`config.mk`:
```
export PLATFORM = asap7
export DESIGN_NAME = poly_tobytes_packer_flat
export DESIGN_NICKNAME = d
export VERILOG_FILES = /design/src/rtl/poly_tobytes_packer_if.sv /design/src/rtl/poly_tobytes_packer.sv /design/src/flat_wrapper.sv
export SDC_FILE = /design/constraint.sdc
export NUM_CORES = 1
export LEC_CHECK = 0
export BUFFER_PORTS_ARGS = -buffer_cell BUFx2_ASAP7_75t_R
export CORE_MARGIN = 1.2
export CORE_UTILIZATION = 55
export CORNER = TC
export DETAILED_ROUTE_END_ITERATION = 12
export PLACE_DENSITY = 0.79
export SLEW_MARGIN = 20
export SYNTH_ARGS = -nofsm -noshare
export SYNTH_HDL_FRONTEND = slang
export SYNTH_SLANG_ARGS = --single-unit
```
`constraint.sdc`:
```
# times in ps, capacitances in fF
create_clock -name clk -period 300 [get_ports clk]
set_input_delay 75 -clock clk [delete_from_list [all_inputs] [get_ports clk]]
set_output_delay 75 -clock clk [all_outputs]
set_load 2 [all_outputs]
```
`src/rtl/poly_tobytes_packer_if.sv`:
```
// -----------------------------------------------------------------------------
// poly_tobytes_packer_if
// Purpose : Bundles the coefficient input stream, the packed byte output stream
//           and the sticky error flag of the poly_tobytes packer.
// Signals : in_valid/in_ready/in_coef   - signed coefficient stream (upstream)
//           out_valid/out_ready/out_byte - packed byte stream (downstream)
//           out_last                     - marks the final byte of a frame
//           coef_err                     - sticky out-of-range coefficient flag
// Modports: slave  - the packer itself
//           master - the environment driving coefficients and taking bytes
// -----------------------------------------------------------------------------
interface poly_tobytes_packer_if #(
    parameter int COEF_W = 16
);
    logic              in_valid;
    logic              in_ready;
    logic [COEF_W-1:0] in_coef;
    logic              out_valid;
    logic              out_ready;
    logic [7:0]        out_byte;
    logic              out_last;
    logic              coef_err;

    modport slave (
        input  in_valid, in_coef, out_ready,
        output in_ready, out_valid, out_byte, out_last, coef_err
    );

    modport master (
        output in_valid, in_coef, out_ready,
        input  in_ready, out_valid, out_byte, out_last, coef_err
    );
endinterface

```
`src/rtl/poly_tobytes_packer.sv`:
```
// -----------------------------------------------------------------------------
// poly_tobytes_packer
// Purpose : Takes signed, Barrett-reduced coefficients one per handshake,
//           freezes each into [0, KYBER_Q-1] and packs every pair (a0, a1)
//           into three bytes in Kyber poly_tobytes order:
//              byte0 = a0[7:0], byte1 = {a1[3:0], a0[11:8]}, byte2 = a1[11:4]
//           NCOEF coefficients form one frame of NCOEF*3/2 bytes; out_last
//           flags the frame's final byte.
// Ports   : clk  - clock, all state on rising edge
//           rst  - asynchronous active-high reset
//           bus  - poly_tobytes_packer_if.slave (coefficient in, byte out,
//                  out_last, sticky coef_err)
// -----------------------------------------------------------------------------
module poly_tobytes_packer #(
    parameter int KYBER_Q = 3329,
    parameter int NCOEF   = 256,
    parameter int COEF_W  = 16
) (
    input  logic                 clk,
    input  logic                 rst,
    poly_tobytes_packer_if.slave bus
);
    localparam int PAIRS = NCOEF / 2;
    localparam int CNT_W = (PAIRS > 1) ? $clog2(PAIRS) : 1;
    localparam int EXT_W = COEF_W + 2;

    localparam logic [CNT_W-1:0]        LAST_PAIR = CNT_W'(PAIRS - 1);
    localparam logic signed [EXT_W-1:0] Q_EXT     = EXT_W'(KYBER_Q);
    localparam logic signed [EXT_W-1:0] LO_EXT    = EXT_W'(-(KYBER_Q - 1));
    localparam logic signed [EXT_W-1:0] HI_EXT    = EXT_W'(2 * KYBER_Q - 1);

    typedef enum logic [2:0] {
        S_A0,
        S_A1,
        S_B0,
        S_B1,
        S_B2
    } state_t;

    state_t                  state_q, state_d;
    logic [11:0]             a0_q, a0_d;
    logic [11:0]             a1_q, a1_d;
    logic [CNT_W-1:0]        pairCount_q, pairCount_d;
    logic                    outValid_q, outValid_d;
    logic [7:0]              outByte_q, outByte_d;
    logic                    outLast_q, outLast_d;
    logic                    coefErr_q, coefErr_d;

    logic signed [EXT_W-1:0] coefExt;
    logic signed [EXT_W-1:0] frozenFull;
    logic [11:0]             frozen;
    logic                    coefOutOfRange;
    logic                    unusedFrozenHi;
    logic                    inReady;
    logic                    inFire;
    logic                    outFire;

    // Freeze: one conditional add or subtract of Q brings any legal reduced
    // value into [0, Q-1]. The input is widened by two bits so neither the
    // add nor the subtract can overflow. Out-of-range inputs still produce
    // the low 12 bits of the same arithmetic; only the error flag differs.
    always_comb begin
        coefExt = {{2{bus.in_coef[COEF_W-1]}}, bus.in_coef};
        if (coefExt[EXT_W-1]) begin
            frozenFull = coefExt + Q_EXT;
        end else if (coefExt >= Q_EXT) begin
            frozenFull = coefExt - Q_EXT;
        end else begin
            frozenFull = coefExt;
        end
        coefOutOfRange = (coefExt < LO_EXT) || (coefExt > HI_EXT);
    end

    assign frozen         = frozenFull[11:0];
    assign unusedFrozenHi = ^frozenFull[EXT_W-1:12];

    // Input is only taken while collecting a pair; once bytes are pending the
    // upstream is stalled until the third byte has gone out.
    assign inReady = (state_q == S_A0) || (state_q == S_A1);
    assign inFire  = bus.in_valid && inReady;
    assign outFire = outValid_q && bus.out_ready;

    // Next-state logic. The byte outputs are registered, so each state loads
    // the byte that becomes visible in the *following* state: accepting a1
    // preloads byte0, and every byte transfer preloads the next byte. Without
    // a transfer nothing moves, which keeps outputs stable under backpressure.
    always_comb begin
        state_d     = state_q;
        a0_d        = a0_q;
        a1_d        = a1_q;
        pairCount_d = pairCount_q;
        outValid_d  = outValid_q;
        outByte_d   = outByte_q;
        outLast_d   = outLast_q;
        coefErr_d   = coefErr_q | (inFire & coefOutOfRange);

        case (state_q)
            S_A0: begin
                if (inFire) begin
                    a0_d    = frozen;
                    state_d = S_A1;
                end
            end
            S_A1: begin
                if (inFire) begin
                    a1_d       = frozen;
                    outValid_d = 1'b1;
                    outByte_d  = a0_q[7:0];
                    outLast_d  = 1'b0;
                    state_d    = S_B0;
                end
            end
            S_B0: begin
                if (outFire) begin
                    outByte_d = {a1_q[3:0], a0_q[11:8]};
                    state_d   = S_B1;
                end
            end
            S_B1: begin
                if (outFire) begin
                    outByte_d = a1_q[11:4];
                    outLast_d = (pairCount_q == LAST_PAIR);
                    state_d   = S_B2;
                end
            end
            S_B2: begin
                if (outFire) begin
                    outValid_d  = 1'b0;
                    outByte_d   = 8'h00;
                    outLast_d   = 1'b0;
                    pairCount_d = (pairCount_q == LAST_PAIR) ? '0 : pairCount_q + 1'b1;
                    state_d     = S_A0;
                end
            end
            default: begin
                state_d = S_A0;
            end
        endcase
    end

    // State and datapath registers. Reset discards any partial pair and any
    // pending bytes and restarts the frame count at pair 0.
    always_ff @(posedge clk or posedge rst) begin
        if (rst) begin
            state_q     <= S_A0;
            a0_q        <= '0;
            a1_q        <= '0;
            pairCount_q <= '0;
            outValid_q  <= 1'b0;
            outByte_q   <= 8'h00;
            outLast_q   <= 1'b0;
            coefErr_q   <= 1'b0;
        end else begin
            state_q     <= state_d;
            a0_q        <= a0_d;
            a1_q        <= a1_d;
            pairCount_q <= pairCount_d;
            outValid_q  <= outValid_d;
            outByte_q   <= outByte_d;
            outLast_q   <= outLast_d;
            coefErr_q   <= coefErr_d;
        end
    end

    assign bus.in_ready  = inReady;
    assign bus.out_valid = outValid_q;
    assign bus.out_byte  = outByte_q;
    assign bus.out_last  = outLast_q;
    assign bus.coef_err  = coefErr_q;
endmodule

```
`src/flat_wrapper.sv`:
```
// flat-port wrapper written by rule: the top's interface ports become plain ports
module poly_tobytes_packer_flat 
#(
    parameter int KYBER_Q = 3329,
    parameter int NCOEF   = 256,
    parameter int COEF_W  = 16
)
  (clk, rst, bus_in_valid, bus_in_coef, bus_out_ready, bus_in_ready, bus_out_valid, bus_out_byte, bus_out_last, bus_coef_err);
  poly_tobytes_packer_if #(.COEF_W(COEF_W)) bus_i ();
  input  logic clk;
  input  logic rst;
  input wire logic [$bits(bus_i.in_valid)-1:0] bus_in_valid;
  input wire logic [$bits(bus_i.in_coef)-1:0] bus_in_coef;
  input wire logic [$bits(bus_i.out_ready)-1:0] bus_out_ready;
  output wire logic [$bits(bus_i.in_ready)-1:0] bus_in_ready;
  output wire logic [$bits(bus_i.out_valid)-1:0] bus_out_valid;
  output wire logic [$bits(bus_i.out_byte)-1:0] bus_out_byte;
  output wire logic [$bits(bus_i.out_last)-1:0] bus_out_last;
  output wire logic [$bits(bus_i.coef_err)-1:0] bus_coef_err;
  assign bus_i.in_valid = bus_in_valid;
  assign bus_i.in_coef = bus_in_coef;
  assign bus_i.out_ready = bus_out_ready;
  assign bus_in_ready = bus_i.in_ready;
  assign bus_out_valid = bus_i.out_valid;
  assign bus_out_byte = bus_i.out_byte;
  assign bus_out_last = bus_i.out_last;
  assign bus_coef_err = bus_i.coef_err;
  poly_tobytes_packer #(.KYBER_Q(KYBER_Q), .NCOEF(NCOEF), .COEF_W(COEF_W)) u_core (.clk(clk), .rst(rst), .bus(bus_i));
endmodule
```
==> impl_metrics.toml, run 1 <==
[run_status]
status = "finished, final reports clean"

[pwr]
power_density_nw_per_um2 = 17070
ir_worst_vdd_uv = 7421
finalPower_uw = 960.8
p_leak_nw = 40.29

[timing]
setup_viol = 0
worst_slew_pin_slew_ps = 208.8
drv_slew = 0
fin_skew_ps = 4.818
hold_viol = 0
timing.final.crit_share = 0.9513
rsz0062_at_grt = "no"
timing.final.ws_setup_ps = 14.62
min_period_ps = 285.4
relSlewSlack = 0.3474
timing.fmax_mhz = 3504

[clock_network]
cts_buffers = 5
cts-resized-gates = 0
postCtsSetupBuffers = 0
ctsHoldBuffers = 0
clk_pin_slew_ps = 38
ctsHtreeMaxLevel = 2
cts_sinks = 45
clk_latency_ps = 55
cts_tree = "built"
cts_root_buf = "BUFx2"
cts_buffer_depth = 2

[detailed_routing]
routed_wl_um = 980
wl_per_cell_um = 1.918
wl_m2_um = 363
dr.pass1.iters = 4
vias = 3669
drt-initial-drc-count = 129
ant_nets = 0
drc = 0
wl_m4_um = 101
dr_wl_m3_um = 506
via_per_inst = 7.180

[final_layout]
diodes = 0
post-route-util = 0.6562
synthToLayoutAreaGrowth_pct = 16.06
fillers = 474
nets = 463
drive_gt1_frac = 0.3725
stdcell_area_um2 = 56.28

[global_routing]
grt_pass1_wl_um = 1619
grt_use_total = 0.08802
grt_start_max_net_pins = 46
grt.overflow.total = 0
grt_pass1_vias = 3384

[synthesis]
synth_area_per_cell_um2 = 0.1386
syn_inst = 350
ys_top_cells_by_area = "DFFASRHQNx1, AOI221x1, OA21x2, AND3x1, AND2x2"
synth_top_area_share = 0.3518
yosysUniqueCellTypes = 35
synth.cells.most_frequent = "DFFASRHQNx1, OA21x2, INVx1"
ys.flop_type = "DFFASRHQNx1"
syn_area_um2 = 48.49
async_flop_share = 1.000
synth.ff_latch_count = 45
ys_warn_count = 1
ys_seq_area_frac = 0.3518
synth_top_area_cell = "DFFASRHQNx1"
synth_most_common_cell = "DFFASRHQNx1"

[place]
post-place-ws_ps = -2.164
place_area_um2 = 55.67
dpl.hpwl_um = 748.7
gp_congestion = 0.5654
port_buffers = 31

[setup_path]
crit_fanout = 5
cp.arrival_ps = 324
startpoint_type = "flip-flop"
cp_data_required_time_ps = 339
crit_path_end_kind = "flip-flop"
critPathKind = "reg -> reg"
ff2ff_setup_slack_ps = 15

[die]
die_x_um = 11.79
core_area_um2 = 85.76
row_count = 34
dieArea_um2 = 139.0
start_util = 0.5655
ios = 32
die_h_um = 11.79

[worst_hold_path]
min_path_type = "in -> reg"

[flow_run]
drv_cap = 0
==> final cells by class <==
class                   count  area [um2]  area share
multi-input cells         246       27.21      0.4834
flip-flops and latches     45       17.06      0.3031
repair buffers             75       6.342      0.1127
well taps                  68       1.983     0.03523
tie cells                  45       1.968     0.03497
inverters                  25       1.108     0.01969
clock buffers               7      0.6124     0.01088
==> power breakdown <==
part,total (mW),switching [mW],internal [mW]
registers,0.359,0.0617,0.298
clock network,0.0852,0.0538,0.0315
logic,0.516,0.256,0.260
total,0.961,0.371,0.589
==> cell families (layout without fill, tap and decap cells) <==
family | Yosys count | after routing | share of synthesized area
AND/OR/NAND/NOR | 130 | 130 | 0.2550
AO/OA/AOI/OAI | 107 | 107 | 0.2763
buffers and inverters | 58 | 107 | 0.08629
flip-flops | 45 | 45 | 0.3518
XOR/XNOR | 9 | 9 | 0.02977
other | 1 | 45 | 0.0009020
==> worst max-delay path, stage by stage (launching register included) <==
cell and delay (ps):
DFFASRHQNx1 75, INVx1 20, OR5x1 53, OR3x1 43
OR4x1 43, XOR2x2 35
==> flip-flops by register name (all words and copies together), names as in the netlist <==
signal,flops
u_core.pairCount_q,7
u_core.a0_q,12
u_core.a1_q,12
u_core.bus.coef_err,1
u_core.bus.out_valid,1
u_core.bus.out_byte,8
u_core.bus.out_last,1
u_core.state_q,3
==> layer usage <==
layer / part of all wire / GRT usage / vias up
M1: - / - / 1416
M2: 0.37 / 0.2061 / 2039
M3: 0.52 / 0.1868 / 206
M4: 0.10 / 0.02025 / 8
M5: 0.0092 / 0.01345 / 0
M6: 0 / 0 / 0
M7: 0 / 0 / -
==> cells in the final DEF, fill, tap and decap left out, types with 11 or more instances in the layout <==
master	Yosys	routed
DFFASRHQNx1	45	45
TIEHIx1	1	45
BUFx3	12	40
BUFx2	12	37
OA21x2	28	28
INVx1	25	24
AND3x1	23	23
AND2x2	21	21
AO21x1	20	20
NAND2x1	20	20
NOR2x1	19	19
AOI221x1	14	14
OA211x2	11	11
AO221x1	11	11
==> metrics by stage <==
step | hold WS, ps | cells | TNS (ps)
after floorplan | 61.00 | 394 | -6.738
after global placement | 64.23 | 504 | 0
after detailed placement | 64.84 | 504 | -3.919
after CTS | 57.03 | 511 | 0
after global routing | 55.12 | 511 | 0
final | 57.06 | 511 | 0
==> path summary, 6_finish.rpt <==
kind	from	to	cells after the start
setup reg to reg	u_core.state_q[1]	u_core.pairCount_q[5]	5
hold / removal	bus_in_valid	u_core.state_q[1]	4
hold reg to reg	u_core.a1_q[6]	u_core.a1_q[6]	1
min in group asynchronous	rst	u_core.pairCount_q[0]	2
setup / recovery	u_core.state_q[1]	u_core.pairCount_q[5]	5
max in group asynchronous	rst	u_core.a1_q[7]	2
Power figures use the tool's default switching activity.
==> run 2, diff against run 1 <==
CORE_UTILIZATION = 56   (was 55)
PLACE_DENSITY = 0.77   (was 0.79)
clock period = 330 ps   (was 300 ps; I/O delays follow)
==> run 2 against run 1 <==
Compared with the run above: utilization is 1.2 points higher; sequential share of layout area is 0.72 points higher; flip-flop and latch count stayed put; final cell count is 3.3% lower; worst setup slack better by 17 ps; critical path depth is 2 higher; critical endpoint is now u_core.bus.out_byte[1].
==> impl_metrics.toml, run 2 (same netlist as run 1, synthesis figures left out) <==
[run_status]
status = "finished, final reports clean"

[setup_path]
critPathKind = "reg -> reg"
critical-path-max-stage-delay_ps = 71
crit_top_cell = "BUFx3"
crit_fanout = 18
startpoint_type = "flip-flop"
crit_path_end_kind = "flip-flop"
slowest_stage = "DFFASRHQNx1"
reg2reg_depth = 7
worstPathCellList = "BUFx3, AND2x2, AND4x1, AO21x1, BUFx3, NAND2x1, OA21x2"
cp_data_required_time_ps = 374
cp.arrival_ps = 342

[timing]
timing.final.ws_setup_ps = 31.89
worst_slew_pin_slew_ps = 197.9
min_period_ps = 298.1
timing.fmax_mhz = 3355
setup_viol = 0
tns_ps = 0
relSlewSlack = 0.3816
drv_slew = 0
rsz0062_at_grt = "no"
fin_skew_ps = 6.238
hold_viol = 0
timing.final.crit_share = 0.9034

[die]
dieArea_um2 = 137.0
die_x_um = 11.71
start_util = 0.5894
die_h_um = 11.71
core_area_um2 = 82.27
row_count = 33
ios = 32

[place]
dp.cells = 486
dpl.hpwl_um = 705
port_buffers = 31
gp_congestion = 0.5922
post-place-ws_ps = 15.25

[clock_network]
ctsHoldBuffers = 0
cts-resized-gates = 0
cts_buffers = 5
cts_root_buf = "BUFx2"
postCtsSetupBuffers = 0
cts_buffer_depth = 2
clk_latency_ps = 59
cts_sinks = 45
ctsHtreeMaxLevel = 2
cts_tree = "built"
clk_pin_slew_ps = 48

[pwr]
power_density_nw_per_um2 = 15780
ir_worst_vdd_uv = 4857
finalPower_uw = 867.7
p_leak_nw = 37.74

[detailed_routing]
dr.pass1.iters = 4
vias = 3662
drt-initial-drc-count = 66
routed_wl_um = 959
drc = 0
ant_nets = 0
via_per_inst = 7.413
wl_per_cell_um = 1.941

[global_routing]
grt_pass1_vias = 3279
grt_use_total = 0.08566
grt.overflow.total = 0
grt_start_max_net_pins = 46
grt_pass1_wl_um = 1545

[final_layout]
nets = 447
synthToLayoutAreaGrowth_pct = 13.38
diodes = 0
fin_cells = 494
layout_common_cells = "DFFASRHQNx1, TIEHIx1, BUFx2"
drive_gt1_frac = 0.3505

[worst_hold_path]
whs_path_depth = 3
min_path_type = "in -> reg"

[flow_run]
drv_cap = 0
## run 2: changes by cell type in the layout (fill, tap and decap cells not counted), sizes merged
cell,previous run,this run
BUF,82,64
CKINVDC,0,1
INV,25,27
## run 2: per-stage QoR
stage / hold slack, ps / instance area, um2 / utilization
after global placement: 64.41 / 54.09 / 0.6575
after global routing: 53.59 / 54.98 / 0.6683
after detailed placement: 63.56 / 54.09 / 0.6575
after floorplan: 61.00 / 50.42 / -
final: 56.40 / 54.98 / 0.6683
after CTS: 53.87 / 54.98 / 0.6683
## run 2: worst paths after layout
| check | startpoint | end | slack, ps |
|---|---|---|---|
| max in group asynchronous | rst | u_core.a0_q[0] | 226 |
| min in group asynchronous | rst | u_core.bus.out_byte[0] | 66 |
| worst max register to register | u_core.state_q[0] | u_core.bus.out_byte[1] | 32 |
| worst max-delay path | u_core.state_q[0] | u_core.bus.out_byte[1] | 32 |
| worst min-delay path | bus_in_coef[11] | u_core.a0_q[11] | 56 |
| worst min register to register | u_core.a1_q[5] | u_core.a1_q[5] | 63 |
## run 2: report_power, final
part,internal [mW],switching (mW)
logic,0.228,0.229
clock network,0.0219,0.0605
registers,0.270,0.0584
## run 2: routing by layer
metal / track usage / up-vias / wire, um
M5: 0.02082 / 0 / 28
M3: 0.1726 / 274 / 470
M1: - / 1385 / -
M4: 0.01814 / 23 / 99
M6: 0 / 0 / 0
M2: 0.2056 / 1980 / 361
M7: 0 / - / 0
## run 2: critical path: cells and delay by family (launching register included)
| kind | cells | cell delay, ps |
|---|---|---|
| AOI/OAI and AO/OA | 2 | 47 |
| buffers and inverters | 2 | 69 |
| DFF | 1 | 71 |
| and+or+nand+nor | 3 | 92 |
## run 2: final cells by class
| type | count | area, um2 |
|---|---|---|
| clock buffers | 5 | 0.3645 |
| well taps | 66 | 1.925 |
| inverters | 25 | 1.108 |
| clock inverters | 3 | 0.5249 |
| multi-input cells | 246 | 27.21 |
| tie cells | 45 | 1.968 |
| flip-flops and latches | 45 | 17.06 |
| fillers | 435 | 27.29 |
| repair buffers | 59 | 4.826 |
==> run 3, diff against run 2 <==
ABC_AREA = 1   (was not set)
PLACE_DENSITY = 0.78   (was 0.77)
==> run 3 against run 2 <==
Compared with the run above: die area decreased by 6.1%; synthesized area decreased by 7.6%; combinational power increased by 4.6%; synthesized cell count decreased by 2.0%; first-iteration DRC count decreased by 32%; clock skew decreased by 0.56 ps; critical endpoint is now u_core.bus.out_last; largest power group unchanged; highest routed layer unchanged.
==> impl_metrics.toml, run 3 <==
[pwr]
swShare = 0.4258
internal_power_uw = 511.7
clkPwrFrac = 0.111
seqPwrFrac = 0.353
p_sw_uw = 379.4
p_leak_nw = 34.18
power_density_nw_per_um2 = 17130
ir_worst_vdd_uv = 4079
combPwrFrac = 0.536

[final_layout]
fin_cells = 491
layout_commonest_cell = "INVx1"
diodes = 0
synthToLayoutAreaGrowth_pct = 16.08
stdcell_area_um2 = 52.01
layout_common_cells = "INVx1, NOR2x1, DFFASRHQNx1, TIEHIx1, AOI21x1"
nets = 446
fillers = 418
drive_gt1_frac = 0.2389

[clock_network]
cts_buffers = 5
cts_sinks = 45
ctsHtreeMaxLevel = 2
clk_pin_slew_ps = 38
cts_tree = "built"
cts_buffer_depth = 2
clk_latency_ps = 56
cts_root_buf = "BUFx2"
postCtsSetupBuffers = 0
cts-resized-gates = 0
ctsHoldBuffers = 0

[timing]
hold_viol = 0
timing.final.crit_share = 0.9032
hold_ws_ps = 53.30
drv_slew = 0
tns_ps = 0
rsz0062_at_grt = "no"
relSlewSlack = 0.5563
timing.fmax_mhz = 3355
worst_slew_pin_slew_ps = 142.0
setup_viol = 0
fin_skew_ps = 5.680
min_period_ps = 298.1

[detailed_routing]
routed_wl_um = 741
vias = 2991
ant_nets = 0
wl_per_cell_um = 1.509
drc = 0
via_per_inst = 6.092
drt-initial-drc-count = 45
dr.pass1.iters = 4

[flow_run]
drv_cap = 0

[synthesis]
synth_most_common_cell = "INVx1"
ys_top_cells_by_area = "DFFASRHQNx1, NOR2x1, AOI21x1, OAI21x1, XOR2x2"
yosysUniqueCellTypes = 34
synth_area_per_cell_um2 = 0.1306
syn_inst = 343
synth_top_area_cell = "DFFASRHQNx1"
synth_top_area_share = 0.3807
ys_seq_area_frac = 0.3807
synth.ff_latch_count = 45
syn_area_um2 = 44.80
async_flop_share = 1.000
ys_warn_count = 1
ys.flop_type = "DFFASRHQNx1"
synth.cells.most_frequent = "INVx1, NOR2x1, DFFASRHQNx1"

[die]
ios = 32
die_h_um = 11.34
row_count = 32
core_area_um2 = 76.52
die_x_um = 11.34
dieArea_um2 = 128.7
start_util = 0.5856

[global_routing]
grt.overflow.total = 0
grt_use_total = 0.07524
grt_pass1_wl_um = 1265
grt_start_max_net_pins = 46
grt_pass1_vias = 2795

[setup_path]
reg2reg_from = "u_core.state_q[2]"
r2r-end = "u_core.bus.out_last"
cp.arrival_ps = 339
startpoint_type = "flip-flop"
cp_data_required_time_ps = 371
reg2reg_depth = 6
crit_path_end_kind = "flip-flop"
critPathKind = "reg -> reg"
crit_fanout = 7
ff2ff_setup_slack_ps = 32

[place]
port_buffers = 31
place_area_um2 = 51.09
dp.cells = 483
gp_congestion = 0.5506
dpl.hpwl_um = 598.4

[run_status]
status = "finished, final reports clean"

[worst_hold_path]
hold_path.startpoint = "u_core.bus.coef_err"
min_path_type = "reg -> reg"
whs_path_depth = 1
hold_path_end = "u_core.bus.coef_err"
==> run 3: cell count changes in the layout (fill, tap and decap cells not counted), sizes merged, moves of 9 or more <==
cell	change
AO221	-11
OA21	-23
OAI21	+15
AOI221	-14
OA211	-10
INV	+38
BUF	-15
AO21	-9
XOR2	+11
AOI21	+32
NOR2	+36
AND3	-11
==> run 3: worst max-delay path, stage by stage (launching register included) <==
cell         delay (ps)
DFFASRHQNx1          93
NAND2x1              58
NOR2x2               30
INVx1                28
AND3x1               29
OR3x1                21
OA21x2               24
==> run 3: power groups by stage <==
stage | Combinational (mW) | Sequential (mW) | Clock, mW
after CTS | 0.479 | 0.315 | 0.0988
after floorplan | 0.412 | 0.314 | 0
final | 0.478 | 0.314 | 0.0991
after global routing | 0.504 | 0.319 | 0.103
after detailed placement | 0.477 | 0.321 | 0
after global placement | 0.473 | 0.320 | 0
==> run 3: layer usage <==
metal / wire length (um) / track usage / up-vias
M1: - / - / 1204
M2: 283 / 0.1704 / 1637
M3: 373 / 0.1549 / 133
M4: 69 / 0.02139 / 17
M5: 15 / 0.01885 / 0
M6: 0 / 0 / 0
M7: 0 / 0 / -
==> run 3: how the worst max path moves through the flow <==
stage / from / endpoint / slack (ps) / cells past startpoint
global route: u_core.state_q[2] / u_core.bus.out_last / 23 / 6
floorplan: bus_in_coef[8] / u_core.a1_q[9] / 33 / 10
CTS: u_core.state_q[2] / u_core.bus.out_last / 34 / 6
global placement: bus_in_coef[0] / u_core.a0_q[2] / 18 / 10
detailed placement: bus_in_coef[0] / u_core.a0_q[2] / 11 / 10
finish: u_core.state_q[2] / u_core.bus.out_last / 32 / 6
==> run 3: logic make-up after synthesis <==
logic type | Yosys count | share of synthesized area
AO/OA/AOI/OAI | 89 | 0.2281
XOR/XNOR | 17 | 0.06085
buffers and inverters | 74 | 0.08396
flip-flops | 45 | 0.3807
other | 1 | 0.0009762
AND/OR/NAND/NOR | 117 | 0.2454
==> run 3: area by class of cell <==
cell class                 count  area (um2)  share of cell area
multi-input combinational    223       23.94              0.4603
sequential                    45       17.06              0.3280
timing repair buffer          41       3.251             0.06252
inverter                      65       3.003             0.05775
tie                           45       1.968             0.03785
tap                           64       1.866             0.03588
clock buffer                   8      0.9185             0.01766
==> run 3: through the flow <==
| stage | setup WS, ps | util | power, mW |
|---|---|---|---|
| detailed placement | 10.77 | 0.6677 | 0.7977 |
| CTS | 34.06 | 0.6797 | 0.8921 |
| global placement | 17.57 | 0.6677 | 0.7930 |
| global route | 23.20 | 0.6797 | 0.9263 |
| floorplan | 32.56 | - | 0.7262 |
| finish | 31.93 | 0.6797 | 0.8911 |
